==> src/rtl/control_pipeline.sv <==
// control_pipeline: RV32I control decode in ID, carried through registered
// ID/EX, EX/MEM and MEM/WB control stages. It detects load-use hazards,
// handles branch/jump flush and a global stall, and flags illegal encodings.
// Ports:
//   CLK, RESET            clock (rising edge), async active-high reset
//   INSTR, INSTR_VALID    instruction held in the IF/ID register
//   STALL_IN              freeze all three stages
//   FLUSH                 kill the ID instruction (taken branch/jump in EX)
//   HAZARD_STALL          combinational load-use stall request to IF/ID
//   EX_*                  ID/EX stage controls
//   MEM_*                 EX/MEM stage controls
//   WB_*                  MEM/WB stage controls
module control_pipeline #(
  parameter bit          ENABLE_M = 1'b1,
  parameter int unsigned ALU_OP_W = 3
) (
  input  logic                CLK,
  input  logic                RESET,
  input  logic [31:0]         INSTR,
  input  logic                INSTR_VALID,
  input  logic                STALL_IN,
  input  logic                FLUSH,
  output logic                HAZARD_STALL,
  output logic                EX_VALID,
  output logic                EX_ILLEGAL,
  output logic                EX_BRANCH,
  output logic                EX_JUMP,
  output logic                EX_PC_SELECT,
  output logic                EX_IMM_SELECT,
  output logic [ALU_OP_W-1:0] EX_ALU_OP,
  output logic [2:0]          EX_FUNC3,
  output logic                MEM_VALID,
  output logic                MEM_READ,
  output logic                MEM_WRITE,
  output logic [2:0]          MEM_FUNC3,
  output logic                WB_VALID,
  output logic                WB_WRITE_ENABLE,
  output logic                WB_DATA_MEM_SELECT,
  output logic                WB_JAL_SELECT,
  output logic [4:0]          WB_RD
);

  localparam int unsigned REG_W = 5;
  localparam int unsigned F3_W  = 3;
  localparam int unsigned OP_W  = 3;

  localparam logic [6:0] OPC_OP     = 7'b0110011;
  localparam logic [6:0] OPC_LOAD   = 7'b0000011;
  localparam logic [6:0] OPC_JALR   = 7'b1100111;
  localparam logic [6:0] OPC_OPIMM  = 7'b0010011;
  localparam logic [6:0] OPC_STORE  = 7'b0100011;
  localparam logic [6:0] OPC_LUI    = 7'b0110111;
  localparam logic [6:0] OPC_AUIPC  = 7'b0010111;
  localparam logic [6:0] OPC_BRANCH = 7'b1100011;
  localparam logic [6:0] OPC_JAL    = 7'b1101111;

  localparam logic [6:0] F7_BASE = 7'b0000000;
  localparam logic [6:0] F7_ALT  = 7'b0100000;
  localparam logic [6:0] F7_MEXT = 7'b0000001;

  typedef struct packed {
    logic             valid;
    logic             illegal;
    logic             branch;
    logic             jump;
    logic             pc_select;
    logic             imm_select;
    logic [OP_W-1:0]  alu_op;
    logic [F3_W-1:0]  func3;
    logic             mem_read;
    logic             mem_write;
    logic             write_enable;
    logic             data_mem_select;
    logic             jal_select;
    logic [REG_W-1:0] rd;
  } id_ex_t;

  typedef struct packed {
    logic             valid;
    logic             mem_read;
    logic             mem_write;
    logic [F3_W-1:0]  func3;
    logic             write_enable;
    logic             data_mem_select;
    logic             jal_select;
    logic [REG_W-1:0] rd;
  } ex_mem_t;

  typedef struct packed {
    logic             valid;
    logic             write_enable;
    logic             data_mem_select;
    logic             jal_select;
    logic [REG_W-1:0] rd;
  } mem_wb_t;

  logic [6:0]       opcode;
  logic [F3_W-1:0]  funct3;
  logic [6:0]       funct7;
  logic [REG_W-1:0] rd;
  logic [REG_W-1:0] rs1;
  logic [REG_W-1:0] rs2;

  assign opcode = INSTR[6:0];
  assign rd     = INSTR[11:7];
  assign funct3 = INSTR[14:12];
  assign rs1    = INSTR[19:15];
  assign rs2    = INSTR[24:20];
  assign funct7 = INSTR[31:25];

  id_ex_t  raw;
  id_ex_t  dec;
  logic    legal;
  logic    raw_rs1;
  logic    raw_rs2;
  logic    uses_rs1;
  logic    uses_rs2;

  id_ex_t  id_ex_q,  id_ex_d;
  ex_mem_t ex_mem_q, ex_mem_d;
  mem_wb_t mem_wb_q, mem_wb_d;

  // Class decode: raw controls per opcode plus encoding legality
  always_comb begin
    raw     = '0;
    legal   = 1'b0;
    raw_rs1 = 1'b0;
    raw_rs2 = 1'b0;
    case (opcode)
      OPC_OP: begin
        raw.write_enable = 1'b1;
        raw_rs1          = 1'b1;
        raw_rs2          = 1'b1;
        if (funct7 == F7_BASE) begin
          legal = 1'b1;
        end else if (funct7 == F7_ALT) begin
          legal = (funct3 == 3'b000) || (funct3 == 3'b101);
        end else if ((funct7 == F7_MEXT) && ENABLE_M) begin
          legal      = 1'b1;
          raw.alu_op = 3'b110;
        end
      end
      OPC_LOAD: begin
        raw.alu_op          = 3'b001;
        raw.imm_select      = 1'b1;
        raw.write_enable    = 1'b1;
        raw.mem_read        = 1'b1;
        raw.data_mem_select = 1'b1;
        raw_rs1             = 1'b1;
        legal = funct3 inside {3'b000, 3'b001, 3'b010, 3'b100, 3'b101};
      end
      OPC_JALR: begin
        raw.alu_op       = 3'b010;
        raw.imm_select   = 1'b1;
        raw.write_enable = 1'b1;
        raw.jump         = 1'b1;
        raw.jal_select   = 1'b1;
        raw_rs1          = 1'b1;
        legal            = (funct3 == 3'b000);
      end
      OPC_OPIMM: begin
        raw.alu_op       = 3'b011;
        raw.imm_select   = 1'b1;
        raw.write_enable = 1'b1;
        raw_rs1          = 1'b1;
        // Shift-immediates carry funct7 in the upper immediate bits
        case (funct3)
          3'b001:  legal = (funct7 == F7_BASE);
          3'b101:  legal = (funct7 == F7_BASE) || (funct7 == F7_ALT);
          default: legal = 1'b1;
        endcase
      end
      OPC_STORE: begin
        raw.alu_op     = 3'b100;
        raw.imm_select = 1'b1;
        raw.mem_write  = 1'b1;
        raw_rs1        = 1'b1;
        raw_rs2        = 1'b1;
        legal = funct3 inside {3'b000, 3'b001, 3'b010};
      end
      OPC_LUI: begin
        raw.alu_op       = 3'b101;
        raw.imm_select   = 1'b1;
        raw.write_enable = 1'b1;
        legal            = 1'b1;
      end
      OPC_AUIPC: begin
        raw.alu_op       = 3'b100;
        raw.imm_select   = 1'b1;
        raw.write_enable = 1'b1;
        raw.pc_select    = 1'b1;
        legal            = 1'b1;
      end
      OPC_BRANCH: begin
        raw.alu_op     = 3'b100;
        raw.imm_select = 1'b1;
        raw.branch     = 1'b1;
        raw.pc_select  = 1'b1;
        raw_rs1        = 1'b1;
        raw_rs2        = 1'b1;
        legal          = (funct3 != 3'b010) && (funct3 != 3'b011);
      end
      OPC_JAL: begin
        raw.alu_op       = 3'b100;
        raw.imm_select   = 1'b1;
        raw.write_enable = 1'b1;
        raw.jump         = 1'b1;
        raw.jal_select   = 1'b1;
        raw.pc_select    = 1'b1;
        legal            = 1'b1;
      end
      default: legal = 1'b0;
    endcase
  end

  // Final ID bundle: bubble, illegal marker, or legal decode with x0 write suppressed
  always_comb begin
    dec      = '0;
    uses_rs1 = 1'b0;
    uses_rs2 = 1'b0;
    if (INSTR_VALID) begin
      if (!legal) begin
        dec.valid   = 1'b1;
        dec.illegal = 1'b1;
      end else begin
        dec              = raw;
        dec.valid        = 1'b1;
        dec.func3        = funct3;
        dec.rd           = rd;
        dec.write_enable = raw.write_enable && (rd != '0);
        uses_rs1         = raw_rs1;
        uses_rs2         = raw_rs2;
      end
    end
  end

  // Load-use: the load in EX cannot forward to a consumer in ID; FLUSH overrides
  assign HAZARD_STALL = INSTR_VALID && id_ex_q.valid && id_ex_q.mem_read &&
                        (id_ex_q.rd != '0) &&
                        ((uses_rs1 && (rs1 == id_ex_q.rd)) ||
                         (uses_rs2 && (rs2 == id_ex_q.rd))) &&
                        !FLUSH;

  // Next-state for the three stage registers
  always_comb begin
    id_ex_d  = id_ex_q;
    ex_mem_d = ex_mem_q;
    mem_wb_d = mem_wb_q;
    if (!STALL_IN) begin
      mem_wb_d.valid           = ex_mem_q.valid;
      mem_wb_d.write_enable    = ex_mem_q.write_enable;
      mem_wb_d.data_mem_select = ex_mem_q.data_mem_select;
      mem_wb_d.jal_select      = ex_mem_q.jal_select;
      mem_wb_d.rd              = ex_mem_q.rd;

      ex_mem_d.valid           = id_ex_q.valid;
      ex_mem_d.mem_read        = id_ex_q.mem_read;
      ex_mem_d.mem_write       = id_ex_q.mem_write;
      ex_mem_d.func3           = id_ex_q.func3;
      ex_mem_d.write_enable    = id_ex_q.write_enable;
      ex_mem_d.data_mem_select = id_ex_q.data_mem_select;
      ex_mem_d.jal_select      = id_ex_q.jal_select;
      ex_mem_d.rd              = id_ex_q.rd;

      if (FLUSH || HAZARD_STALL) begin
        id_ex_d = '0;
      end else begin
        id_ex_d = dec;
      end
    end
  end

  // Stage registers
  always_ff @(posedge CLK or posedge RESET) begin
    if (RESET) begin
      id_ex_q  <= '0;
      ex_mem_q <= '0;
      mem_wb_q <= '0;
    end else begin
      id_ex_q  <= id_ex_d;
      ex_mem_q <= ex_mem_d;
      mem_wb_q <= mem_wb_d;
    end
  end

  assign EX_VALID           = id_ex_q.valid;
  assign EX_ILLEGAL         = id_ex_q.illegal;
  assign EX_BRANCH          = id_ex_q.branch;
  assign EX_JUMP            = id_ex_q.jump;
  assign EX_PC_SELECT       = id_ex_q.pc_select;
  assign EX_IMM_SELECT      = id_ex_q.imm_select;
  assign EX_ALU_OP          = ALU_OP_W'(id_ex_q.alu_op);
  assign EX_FUNC3           = id_ex_q.func3;
  assign MEM_VALID          = ex_mem_q.valid;
  assign MEM_READ           = ex_mem_q.mem_read;
  assign MEM_WRITE          = ex_mem_q.mem_write;
  assign MEM_FUNC3          = ex_mem_q.func3;
  assign WB_VALID           = mem_wb_q.valid;
  assign WB_WRITE_ENABLE    = mem_wb_q.write_enable;
  assign WB_DATA_MEM_SELECT = mem_wb_q.data_mem_select;
  assign WB_JAL_SELECT      = mem_wb_q.jal_select;
  assign WB_RD              = mem_wb_q.rd;

endmodule
==> config.mk <==
export PLATFORM = asap7
export DESIGN_NAME = control_pipeline
export DESIGN_NICKNAME = d
export VERILOG_FILES = /design/src/rtl/control_pipeline.sv
export SDC_FILE = /design/constraint.sdc
export NUM_CORES = 1
export LEC_CHECK = 0
export BUFFER_PORTS_ARGS = -buffer_cell BUFx2_ASAP7_75t_R
export CAP_MARGIN = 20
export CORE_ASPECT_RATIO = 0.5
export CORE_MARGIN = 1
export CORE_UTILIZATION = 59
export CORNER = BC
export DETAILED_ROUTE_END_ITERATION = 10
export PLACE_DENSITY = 0.95
export SLEW_MARGIN = 20
export SYNTH_ARGS = -nofsm -noshare
export SYNTH_HDL_FRONTEND = slang
export SYNTH_SLANG_ARGS = --single-unit
==> constraint.sdc <==
# times in ps, capacitances in fF
create_clock -name CLK -period 548 [get_ports CLK]
set_input_delay 82.2 -clock CLK [delete_from_list [all_inputs] [get_ports CLK]]
set_output_delay 82.2 -clock CLK [all_outputs]
set_load 3 [all_outputs]
==> results list, run 1 <==
- Antenna cell count: 0
- Share of synthesized area occupied by flip-flops and latches: approximately 44%
- WP data arrival: 235 ps
* Largest vdd supply drop: roughly 2900 µV
- Total clock sinks: 42
* Layout cell share with drive strength beyond 1: between 30% and 40%
- Post-synthesis cell count: between 200 and 300
* Total global routing overflow: 0
- Slew at the pin with the worst max-slew slack: 187 ps
- For this block, the initial DRC count from the detailed router was 110.
- The worst setup path is launched from an input pin.
- Hold-fix buffers at CTS: 0
- Hold crit path type: flop to flop
- Setup violations remaining at the end of the flow were counted as 0.
* Origin of the worst setup path: INSTR[3]
- Across the run, the number of max-cap violations was 0.
- Count of distinct cell types in the synthesized netlist: 34
- Core Rows: 20
- Post CTS Setup Buffer Count: 0
- The via count of the first global-routing pass was 2,567.
- Leaving out fill and tap cells, the most frequent cell in the layout is BUFx2.
- Die outline width: around 13 µm
* Initial core utilization: 60.6%
* Hold violation count in the final report: 0
- Once routing completed, OpenROAD measured the worst setup slack at 230 ps.
- Number of nets with antenna violations after routing: 0
- Wire length of the first global-routing pass: 1180 µm
* Area fraction in and, or, nand and nor cells after synthesis: 18.7%
- In the final design database the tool counted 390 nets.
- Max-slew violations: 0
- Gates resized, CTS repair: 0
* Filler cell count in the final layout: 293
- Setup repair after global routing left no endpoint under its margin.
- The synthesized design contains 42 register bits.
* Commonest cells after routing, fill and taps aside: BUFx2, INVx1, DFFASRHQNx1, TIEHIx1, NAND2x1
- Buffers placed on the I/O ports in this run total 64.
- The synthesized netlist devotes 0% of its cell area to adder and majority cells.
- The HPWL after detailed placement is approximately 570 µm.
- For this run, the number of Yosys warnings is 1.
- By area, the combinational part of the netlist is dominated by compound AO/OA/AOI/OAI gates.
- The number of clock buffers added by TritonCTS is 5.
- Top cell type by total area after synthesis: DFFASRHQNx1
- Of the available clock period, the critical path in the final layout requires between 50 and 60%.
* Logic pwr share: around 25%
* Fin cells: 394
* Hold path startpoint: id_ex_q[7]
- Dividing total power by cell area gives a power density of 4840 mW/mm².
- The analysis attributes to cell leakage a power of 0.0213 µW.
- Cells fill roughly 73% of the core in the end.
* Final RePlAce weighted congestion: 0.592
* Start of the worst register-to-register path: id_ex_q[3]
- Xor and xnor area share after synthesis: 5.00%
* Signed area change from the synthesized netlist to the final layout: 20.2%
- Cell Area, Synth: 35.9 µm²
- Min Tclk post-route: 318 ps
- Clock-pin slew of the registers on the worst-case setup and hold paths: 23 ps
* Relative contribution of the clock network to total power: 32.3%
- Worst hold slack across all endpoints: about 45 ps
- Post-Synthesis Mean Instance Area: 0.139 µm²
- Number of H-tree levels: 2
* Most used DFF post-synth: DFFASRHQNx1
- In this run the deepest clock path goes through 2 buffers.
* Cell count after placement: between 300 and 400
- TritonCTS clock tree: done
* Total iterations of the first detailed-routing run: 3
- Required time of the critical path: 466 ps
* Number of top-level design ports: 65
* Part of the power in registers: 42.4%
- Setup Slack @ Placement: 232 ps
* Share of the synthesized area in the top cell type: 44.4%
* Outcome: finished clean
* Class of the most critical setup path: input pin to output port
- Final WL: 714 µm
- In the routed design, unresolved DRC markers number 0.
* Core area: about 59 µm²
- Crit-path max FO: 7
* Slew HR: 41.6%
- Total negative slack: 0 ps
- Biggest area contributors in the synthesized netlist: DFFASRHQNx1, NAND2x1, OA21x2, INVx1, AO22x2
- Using the TritonRoute via totals, the vias-per-cell ratio works out to 6.80.
- Cell at the root of the clock tree: BUFx4
- Summing the areas of all compound-gate instances in the mapped netlist gives roughly a fifth of the synthesized area.
- Of the total power, the share spent switching nets is 35.9%.
* Crit. End Element: output port
- Entering global routing, the biggest net connects 66 pins.
- In the synthesized netlist the async set-or-reset flop fraction comes to 100%.
- The later pin in the worst-skew pair is clocked with a latency of ~44 ps.
- Total GRT Usage: 9.28%
- The floorplan step defined a die boundary enclosing 97.9 µm².
* Total via count after detailed routing: 2,678
- Vertical die dimension: 7.51 µm
- The internal portion of the total power is about 130 µW.
- Switch Pwr: 74.8 µW
- Detail-routed net length per standard cell: around 1.8 µm
* Achievable frequency: ~3100 MHz
- Worst-case clock skew: 4.00 ps
==> stage by stage <==
stage | total power (µW) | instance area [µm²]
after floorplan | 128 | 37.7
after global placement | 142 | 42.0
after detailed placement | 144 | 42.4
after CTS | 208 | 43.1
after global routing | 214 | 43.1
final | 209 | 43.1
==> metal layers <==
metal,GRT usage [%],wire (µm)
M6,0,0
M4,3.55,104
M5,3.53,43
M2,20.7,224
M3,18.1,342
M7,0,0
==> synth_stat cells (3+ instances only) <==
master,count
OR4x1,3
OA21x2,25
XNOR2x2,4
AO22x2,10
XOR2x2,5
OR5x1,8
NAND2x1,32
AO32x1,5
AND3x1,3
AO22x1,7
BUFx2,16
DFFASRHQNx1,42
OR4x2,3
NOR2x1,4
AND2x2,6
AO21x1,7
OA211x2,4
INVx1,51
==> cell families (layout without fill, tap and decap cells) <==
logic type / Yosys count / count (layout)
buffers and inverters: 71 / 126
AOI/OAI and AO/OA: 64 / 64
DFF: 42 / 42
xor gates and xnor gates: 11 / 11
and+or+nand+nor: 69 / 69
other: 1 / 42
==> power groups by stage <==
stage	combinational, µW	sequential, µW	clock [µW]
floorplan	37.1	90.5	0
global placement	50.7	90.8	0
detailed placement	52.6	90.9	0
CTS	52.7	88.6	67.2
global route	55.3	88.8	70.2
finish	52.9	88.4	67.3
==> critical path: stages <==
cell and delay, ps:
BUFx2 18, OR2x6 23, OR4x2 33, OA33x2 32
AND4x2 19, NOR2x1 9, BUFx2 17
==> registers in the layout, indices dropped and copies added (netlist names), 3 cells and up <==
signal and flops:
ex_mem_q 7, MEM_FUNC3 3, WB_RD 5, EX_FUNC3 3, EX_ALU_OP 3, id_ex_q 8
==> layout make-up <==
class | count | area (µm²) | share of cell area (%)
Clock inverter | 3 | 0.248 | 0.575
Timing Repair Buffer | 66 | 5.02 | 11.6
Tie cell | 42 | 1.84 | 4.26
Tap cell | 40 | 1.17 | 2.71
Multi-Input combinational cell | 144 | 16.1 | 37.4
Clock buffer | 5 | 0.510 | 1.18
Sequential cell | 42 | 15.9 | 36.9
Inverter | 52 | 2.30 | 5.34
==> path summary, 6_finish.rpt <==
kind                                endpoint  slack (ps)  depth (start not counted)
max in group asynchronous        ex_mem_q[4]         409                          4
worst max-delay path            HAZARD_STALL         230                          7
worst min register to register   ex_mem_q[7]          45                          2
worst max register to register       EX_JUMP         317                          6
min in group asynchronous        EX_FUNC3[2]          59                          2
worst min-delay path             ex_mem_q[7]          45                          2
Power figures use the tool's default switching activity.
==> inputs of run 2 (changes only) <==
Settings changed: CORE_UTILIZATION 59 to 55, PLACE_DENSITY 0.95 to 0.93.
Clock period 548 ps to 300 ps, I/O delays scaled along.
==> results list, run 2 (synthesis gave the netlist of run 1 again) <==
- Routed wire length on M3: ~330 µm
- Number of nets in the layout: 390
* Total negative slack: 0 ps
- The hold violation total from the final report is 0.
* RSZ-0062 raised after global routing: no
* Start of the worst register-to-register path: id_ex_q[3]
- The H-tree was split into 2 levels.
* Final WL: approximately 680 µm
- Worst hold slack across all endpoints: 13.7 ps
* Count of buffering cells on the critical path with inverters included: 1
- Maximum number of pins on one net before global-route repair: 47
- At the worst endpoint, the arrival time is about 220 ps.
- Number of design-rule violations left by the first detailed-router iteration: 66
- Power per standard cell area: 8770 mW/mm²
* Post-layout total power: 377 µW
* Post CTS Setup Buffer Count: 0
- The via count of the first global-routing pass was 2,528.
- Across the run, the number of max-cap violations was 0.
- Initial core utilization: around three fifths
* Clock buffer depth: 2
* Via/cell ratio: 6.73
- More flip-flops sit in one register than any other, and that register is id_ex_q.
* Most frequent standard cell in the layout excluding fill and tap cells: BUFx2
* Clock-pin slew of the registers on the worst-case setup and hold paths: 19 ps
* Signed area change from the synthesized netlist to the final layout: 19.7%
- Number of nets with antenna violations after routing: 0
- Crit. End Element: output port
- Largest incremental delay on the critical path: ~55 ps
- Final standard cell utilization of the core: 69.8%
- Detailed placement ended at an HPWL of 553 µm.
* Max reg flops: 8
- In the layout the commonest cells are BUFx2, INVx1, DFFASRHQNx1, TIEHIx1, NAND2x1.
* Hold-fix buffers at CTS: 0
- The analysis attributes to cell leakage a power of 0.0211 µW.
* Slew HR: between 60% and 70%
- Grt peak-use layer: M2
- At the end of routability-driven placement, the weighted congestion stood at 0.577.
- Slack of the critical path: 36.6 ps
- In this run the register-to-register setup slack is just over 70 ps.
* M3 Track Usage GR: 16.2%
- For this run, design rule violations remaining after detail routing come to 0.
- Largest delay contributor family on the critical path: flip-flops
- In the global route stage, M4 resource usage came out at 2.89%.
* Wire length of the first global-routing pass: 1110 µm
* Final setup vio count: 0
- Gates resized, CTS repair: 0
* Total GRT Usage: approximately 8.2%
* M2 Routed Length: 224 µm
- Max-slew violations: 0
- Among all stages on the critical path, the largest delay is contributed by DFFASRHQNx1.
- 0 antenna diodes ended up in the layout.
- Cell at the root of the clock tree: BUFx4
* Depth of the most critical reg-to-reg path: 6
- Core area: 61.5 µm²
* Vertical die dimension: slightly below 8 µm
- The startpoint identified for the worst hold timing path is INSTR[11].
* Part of the cycle the worst path needs: 87.8%
* Number of top-level design ports: 65
- The detailed router placed 2,650 vias in this run.
* Setup Slack @ Placement: between 50 and 60 ps
* Layout cell share with drive strength beyond 1: 39.5%
- The initialized floorplan defines 20 standard-cell rows.
* Crit-path max FO: 4
* Min Tclk post-route: around 260 ps
- Achievable frequency: 3800 MHz
- Hold crit path type: input pin to flop
- TritonCTS built the clock tree.
- Total clock buffers created by CTS: 5
* Die outline width: 13.4 µm
- The endpoint identified for the worst register-to-register timing path is EX_JUMP.
- After detailed routing, the average wire length per cell comes to 1.73 µm.
- CP Cell Sequence: XNOR2x2, OR4x1, OR3x1, AO21x2, NOR2x1, BUFx2
* Required time of the critical path: 255 ps
- The critical path is of the flop to output port type.
* Type of element launching the critical path: flop
- For this run, global-route usage on M2 was measured as 18.1%.
- Slew at the pin with the worst max-slew slack: approximately 100 ps
- The worst hold path terminates at id_ex_q[4].
- M4 Routed Length: 90 µm
- Port buffering added 64 buffers.
- Total global routing overflow: 0
* Worst-case clock skew: 2.66 ps
- Total iterations of the first detailed-routing run: 4
- Clk Latency, worst-skew pair: around 42 ps
- Total clock sinks: 42
- VDD sags by at most 2960 µV.
* Outcome: finished clean
- Area of the die: between 100 and 150 µm²
- Min-Delay Path Depth: 2
[run 2: cell types whose count changed in the layout (fill, tap and decap cells not counted)]
cell and change:
BUFx3 +2, BUFx10 -1, BUFx6f -1
[run 2: final cells by class]
class | count | area [µm²]
clock buffer | 5 | 0.510
clock inverter | 3 | 0.248
fill | 301 | 18.6
inverter | 52 | 2.30
multi-input combinational | 144 | 16.1
sequential | 42 | 15.9
tap | 40 | 1.17
tie | 42 | 1.84
timing repair buffer | 66 | 4.84
[run 2: per-stage QoR]
| step | instances | instance area [µm²] |
|---|---|---|
| final | 394 | 42.9 |
| after CTS | 394 | 42.9 |
| after detailed placement | 386 | 42.2 |
| after floorplan | 299 | 37.7 |
| after global routing | 394 | 42.9 |
| after global placement | 386 | 42.2 |
[run 2: worst max-delay path by stage]
| stage | cells after the start | slack (ps) | to | from |
|---|---|---|---|---|
| after floorplan | 8 | 85 | EX_ALU_OP[0] | INSTR[4] |
| after global placement | 7 | 62 | HAZARD_STALL | INSTR[3] |
| after detailed placement | 7 | 58 | HAZARD_STALL | INSTR[3] |
| after CTS | 6 | 37 | HAZARD_STALL | id_ex_q[3] |
| after global routing | 6 | 31 | HAZARD_STALL | id_ex_q[3] |
| final | 6 | 37 | HAZARD_STALL | id_ex_q[3] |
[run 2: worst reg2reg max path, stage delays in order, from the launching register on]
cell and delay [ps]:
DFFASRHQNx1 55, XNOR2x2 31, OR4x1 25, OR3x1 21, AO21x2 20, OA211x2 43
AO32x1 30
[run 2: routing by layer]
metal / part of all wire [%] / vias to the layer above
M7: 0 / -
M6: 0 / 0
M5: 6.2 / 0
M4: 13 / 48
M3: 48 / 220
M2: 33 / 1383
M1: - / 999
[run 2: power breakdown]
group,switching (µW),internal [µW]
clock network,74.4,46.5
registers,7.83,154
logic,51.7,42.4
total,134,243
==> inputs of run 3 (changes only) <==
Settings changed: CORE_UTILIZATION 55 to 35, CTS_BUF_LIST from default to BUFx4_ASAP7_75t_R, PLACE_DENSITY 0.93 to 0.68.
Clock period 300 ps to 270 ps, I/O delays scaled along.
==> results list, run 3 (synthesis gave the netlist of run 1 again) <==
* Depth of the most critical reg-to-reg path: 6
- TritonCTS clock tree: done
- The longest clock path from root to sink contains 2 buffers.
* Count of buffering cells on the critical path with inverters included: 1
- In this run the post-CTS setup repair buffer count came out at 0.
- Core Rows: 26
* Largest incremental delay on the critical path: 55 ps
* Detail-routed net length per standard cell: 1.73 µm
* Number of nets in the layout: slightly below 400
- At the worst endpoint, the required time is 230 ps.
- The flow ran to the end, and the final reports show no timing, DRC or antenna violations.
- Once placement finished, the instance area stood at around 43 µm².
- Power comes to 422 µW.
- Total clock sinks: 42
* Commonest cells after routing, fill and taps aside: BUFx2, INVx1, DFFASRHQNx1, TIEHIx1, NAND2x1
* Gates resized, CTS repair: 0
- Class of the most critical setup path: flop to output port
- The worst path needs 258 ps of the cycle, external delays included.
- RSZ-0062 raised after global routing: no
- The number of clock buffers added by TritonCTS is 5.
* Total via count after detailed routing: around 2,600
* Cell with the largest stage delay on the worst path: DFFASRHQNx1
- Critical Path Stages: 6
* Achievable frequency: 3880 MHz
- HPWL after DPL: 562 µm
- Worst setup endpoint: HAZARD_STALL
- Hold-fix buffers at CTS: 0
* Crit-path max FO: 4
- At the pin with the least slew margin, the transition time is 111 ps.
* Register ranked first by flip-flop count: id_ex_q
* CP Cell Sequence: XNOR2x2, OR4x1, OR3x1, AO21x2, NOR2x1, BUFx2
- The clock tree synthesis step divided the H-tree into 2 levels.
- Reg2reg end: EX_JUMP
- Total global routing overflow: 0
- Clk Latency, worst-skew pair: 42 ps
- Via/cell ratio: 6.48
* Final WL: 706 µm
* Vertical die dimension: between 9 and 10 µm
* Setup slack of the worst register-to-register path: 45 ps
- Part of the cycle the worst path needs: 95.4%
* Die outline width: approximately 16 µm
- Worst hold slack across all endpoints: approximately 9.9 ps
* Type of element launching the critical path: flop
* Signed area change from the synthesized netlist to the final layout: 21.1%
* Final RePlAce weighted congestion: 0.554
- Leak pwr: roughly 0.021 µW
- Among cell families on the critical path, the largest total delay comes from flip-flops.
- Max-capacitance violation count: 0
* Antenna cell count: 0
- In this run the remaining antenna-violating nets after routing total 0.
- Via count of the first global-routing pass: 2,441
- Slew HR: 65.2%
- WP data arrival: 217 ps
* Count of unresolved DRC violations after routing: 0
- The worst setup path is captured at an output port.
- Start of the worst register-to-register path: id_ex_q[3]
- The first global-routing pass estimated between 1000 and 1500 µm of wire.
* Total GRT Usage: 5.92%
- Setup violations remaining at the end of the flow were counted as 0.
- I/O Buffers: 64
* Max reg flops: 8
* Area of the die: 149 µm²
* Hold crit path type: input pin to flop
* Cell at the root of the clock tree: BUFx4
- The core region is 100 µm².
- Number of design-rule violations left by the first detailed-router iteration: 34
* Total negative slack: 0 ps
- Most frequent standard cell in the layout excluding fill and tap cells: BUFx2
- Entering global routing, the biggest net connects between 40 and 50 pins.
- Clock-pin slew of the registers on the worst-case setup and hold paths: ~19 ps
* Worst-case clock skew: 2.82 ps
* Power per standard cell area: 9720 mW/mm²
- Origin of the worst setup path: id_ex_q[3]
- Largest vdd supply drop: 2720 µV
- For this design the top-level I/O count stands at 65.
* Max-slew violations: 0
* Hold violation count in the final report: 0
* Summed area of non-filler cells in the final layout: 43.4 µm²
- Total iterations of the first detailed-routing run: 2
- Once the floorplan was initialized, standard cells occupied 35.8% of the core.
* Layout cell share with drive strength beyond 1: 39.7%
==> run 3: cell types whose count changed in the layout (fill, tap and decap cells not counted) <==
| cell | change |
|---|---|
| INVx3 | -2 |
| BUFx4 | +1 |
| BUFx6f | +1 |
| INVx2 | +1 |
==> run 3: stage by stage <==
step	setup WS [ps]	cells	utilization (%)
5_1_grt	6.87	407	43.4
3_5_place_dp	38.4	399	42.6
4_1_cts	12.3	407	43.4
2_1_floorplan	58.9	299	-
6_report	12.4	407	43.4
3_3_place_gp	39.9	399	42.6
==> run 3: area by class of cell <==
| type | instances | area, µm² |
|---|---|---|
| repair buffers | 67 | 4.99 |
| fillers | 535 | 56.6 |
| clock buffers | 6 | 0.612 |
| multi-input cells | 144 | 16.1 |
| inverters | 52 | 2.30 |
| tie cells | 42 | 1.84 |
| flip-flops and latches | 42 | 15.9 |
| clock inverters | 2 | 0.160 |
| well taps | 52 | 1.52 |
==> run 3: how the worst min path moves through the flow <==
| stage | from | to | slack, ps | cells after the start |
|---|---|---|---|---|
| after floorplan | INSTR[13] | EX_FUNC3[1] | 42 | 1 |
| after global placement | id_ex_q[7] | id_ex_q[7] | 45 | 2 |
| after detailed placement | id_ex_q[7] | id_ex_q[7] | 46 | 2 |
| after CTS | INSTR[8] | id_ex_q[1] | 9 | 2 |
| after global routing | INSTR[7] | id_ex_q[0] | 9 | 2 |
| final | INSTR[8] | id_ex_q[1] | 10 | 2 |
==> run 3: metal layers <==
metal  track usage, %  routed length (µm)  up-vias
M1                  -                   -     1000
M2               14.8                 292     1421
M3               10.1                 299      163
M4               1.38                  63       52
M5               3.01                  51        0
M6                  0                   0        0
M7                  0                   0        -
==> run 3: where the power goes <==
part | switching (µW) | internal, µW
Sequential | 8.57 | 171
Combinational | 57.3 | 47.4
Clock | 80.3 | 57.6
Total | 146 | 276
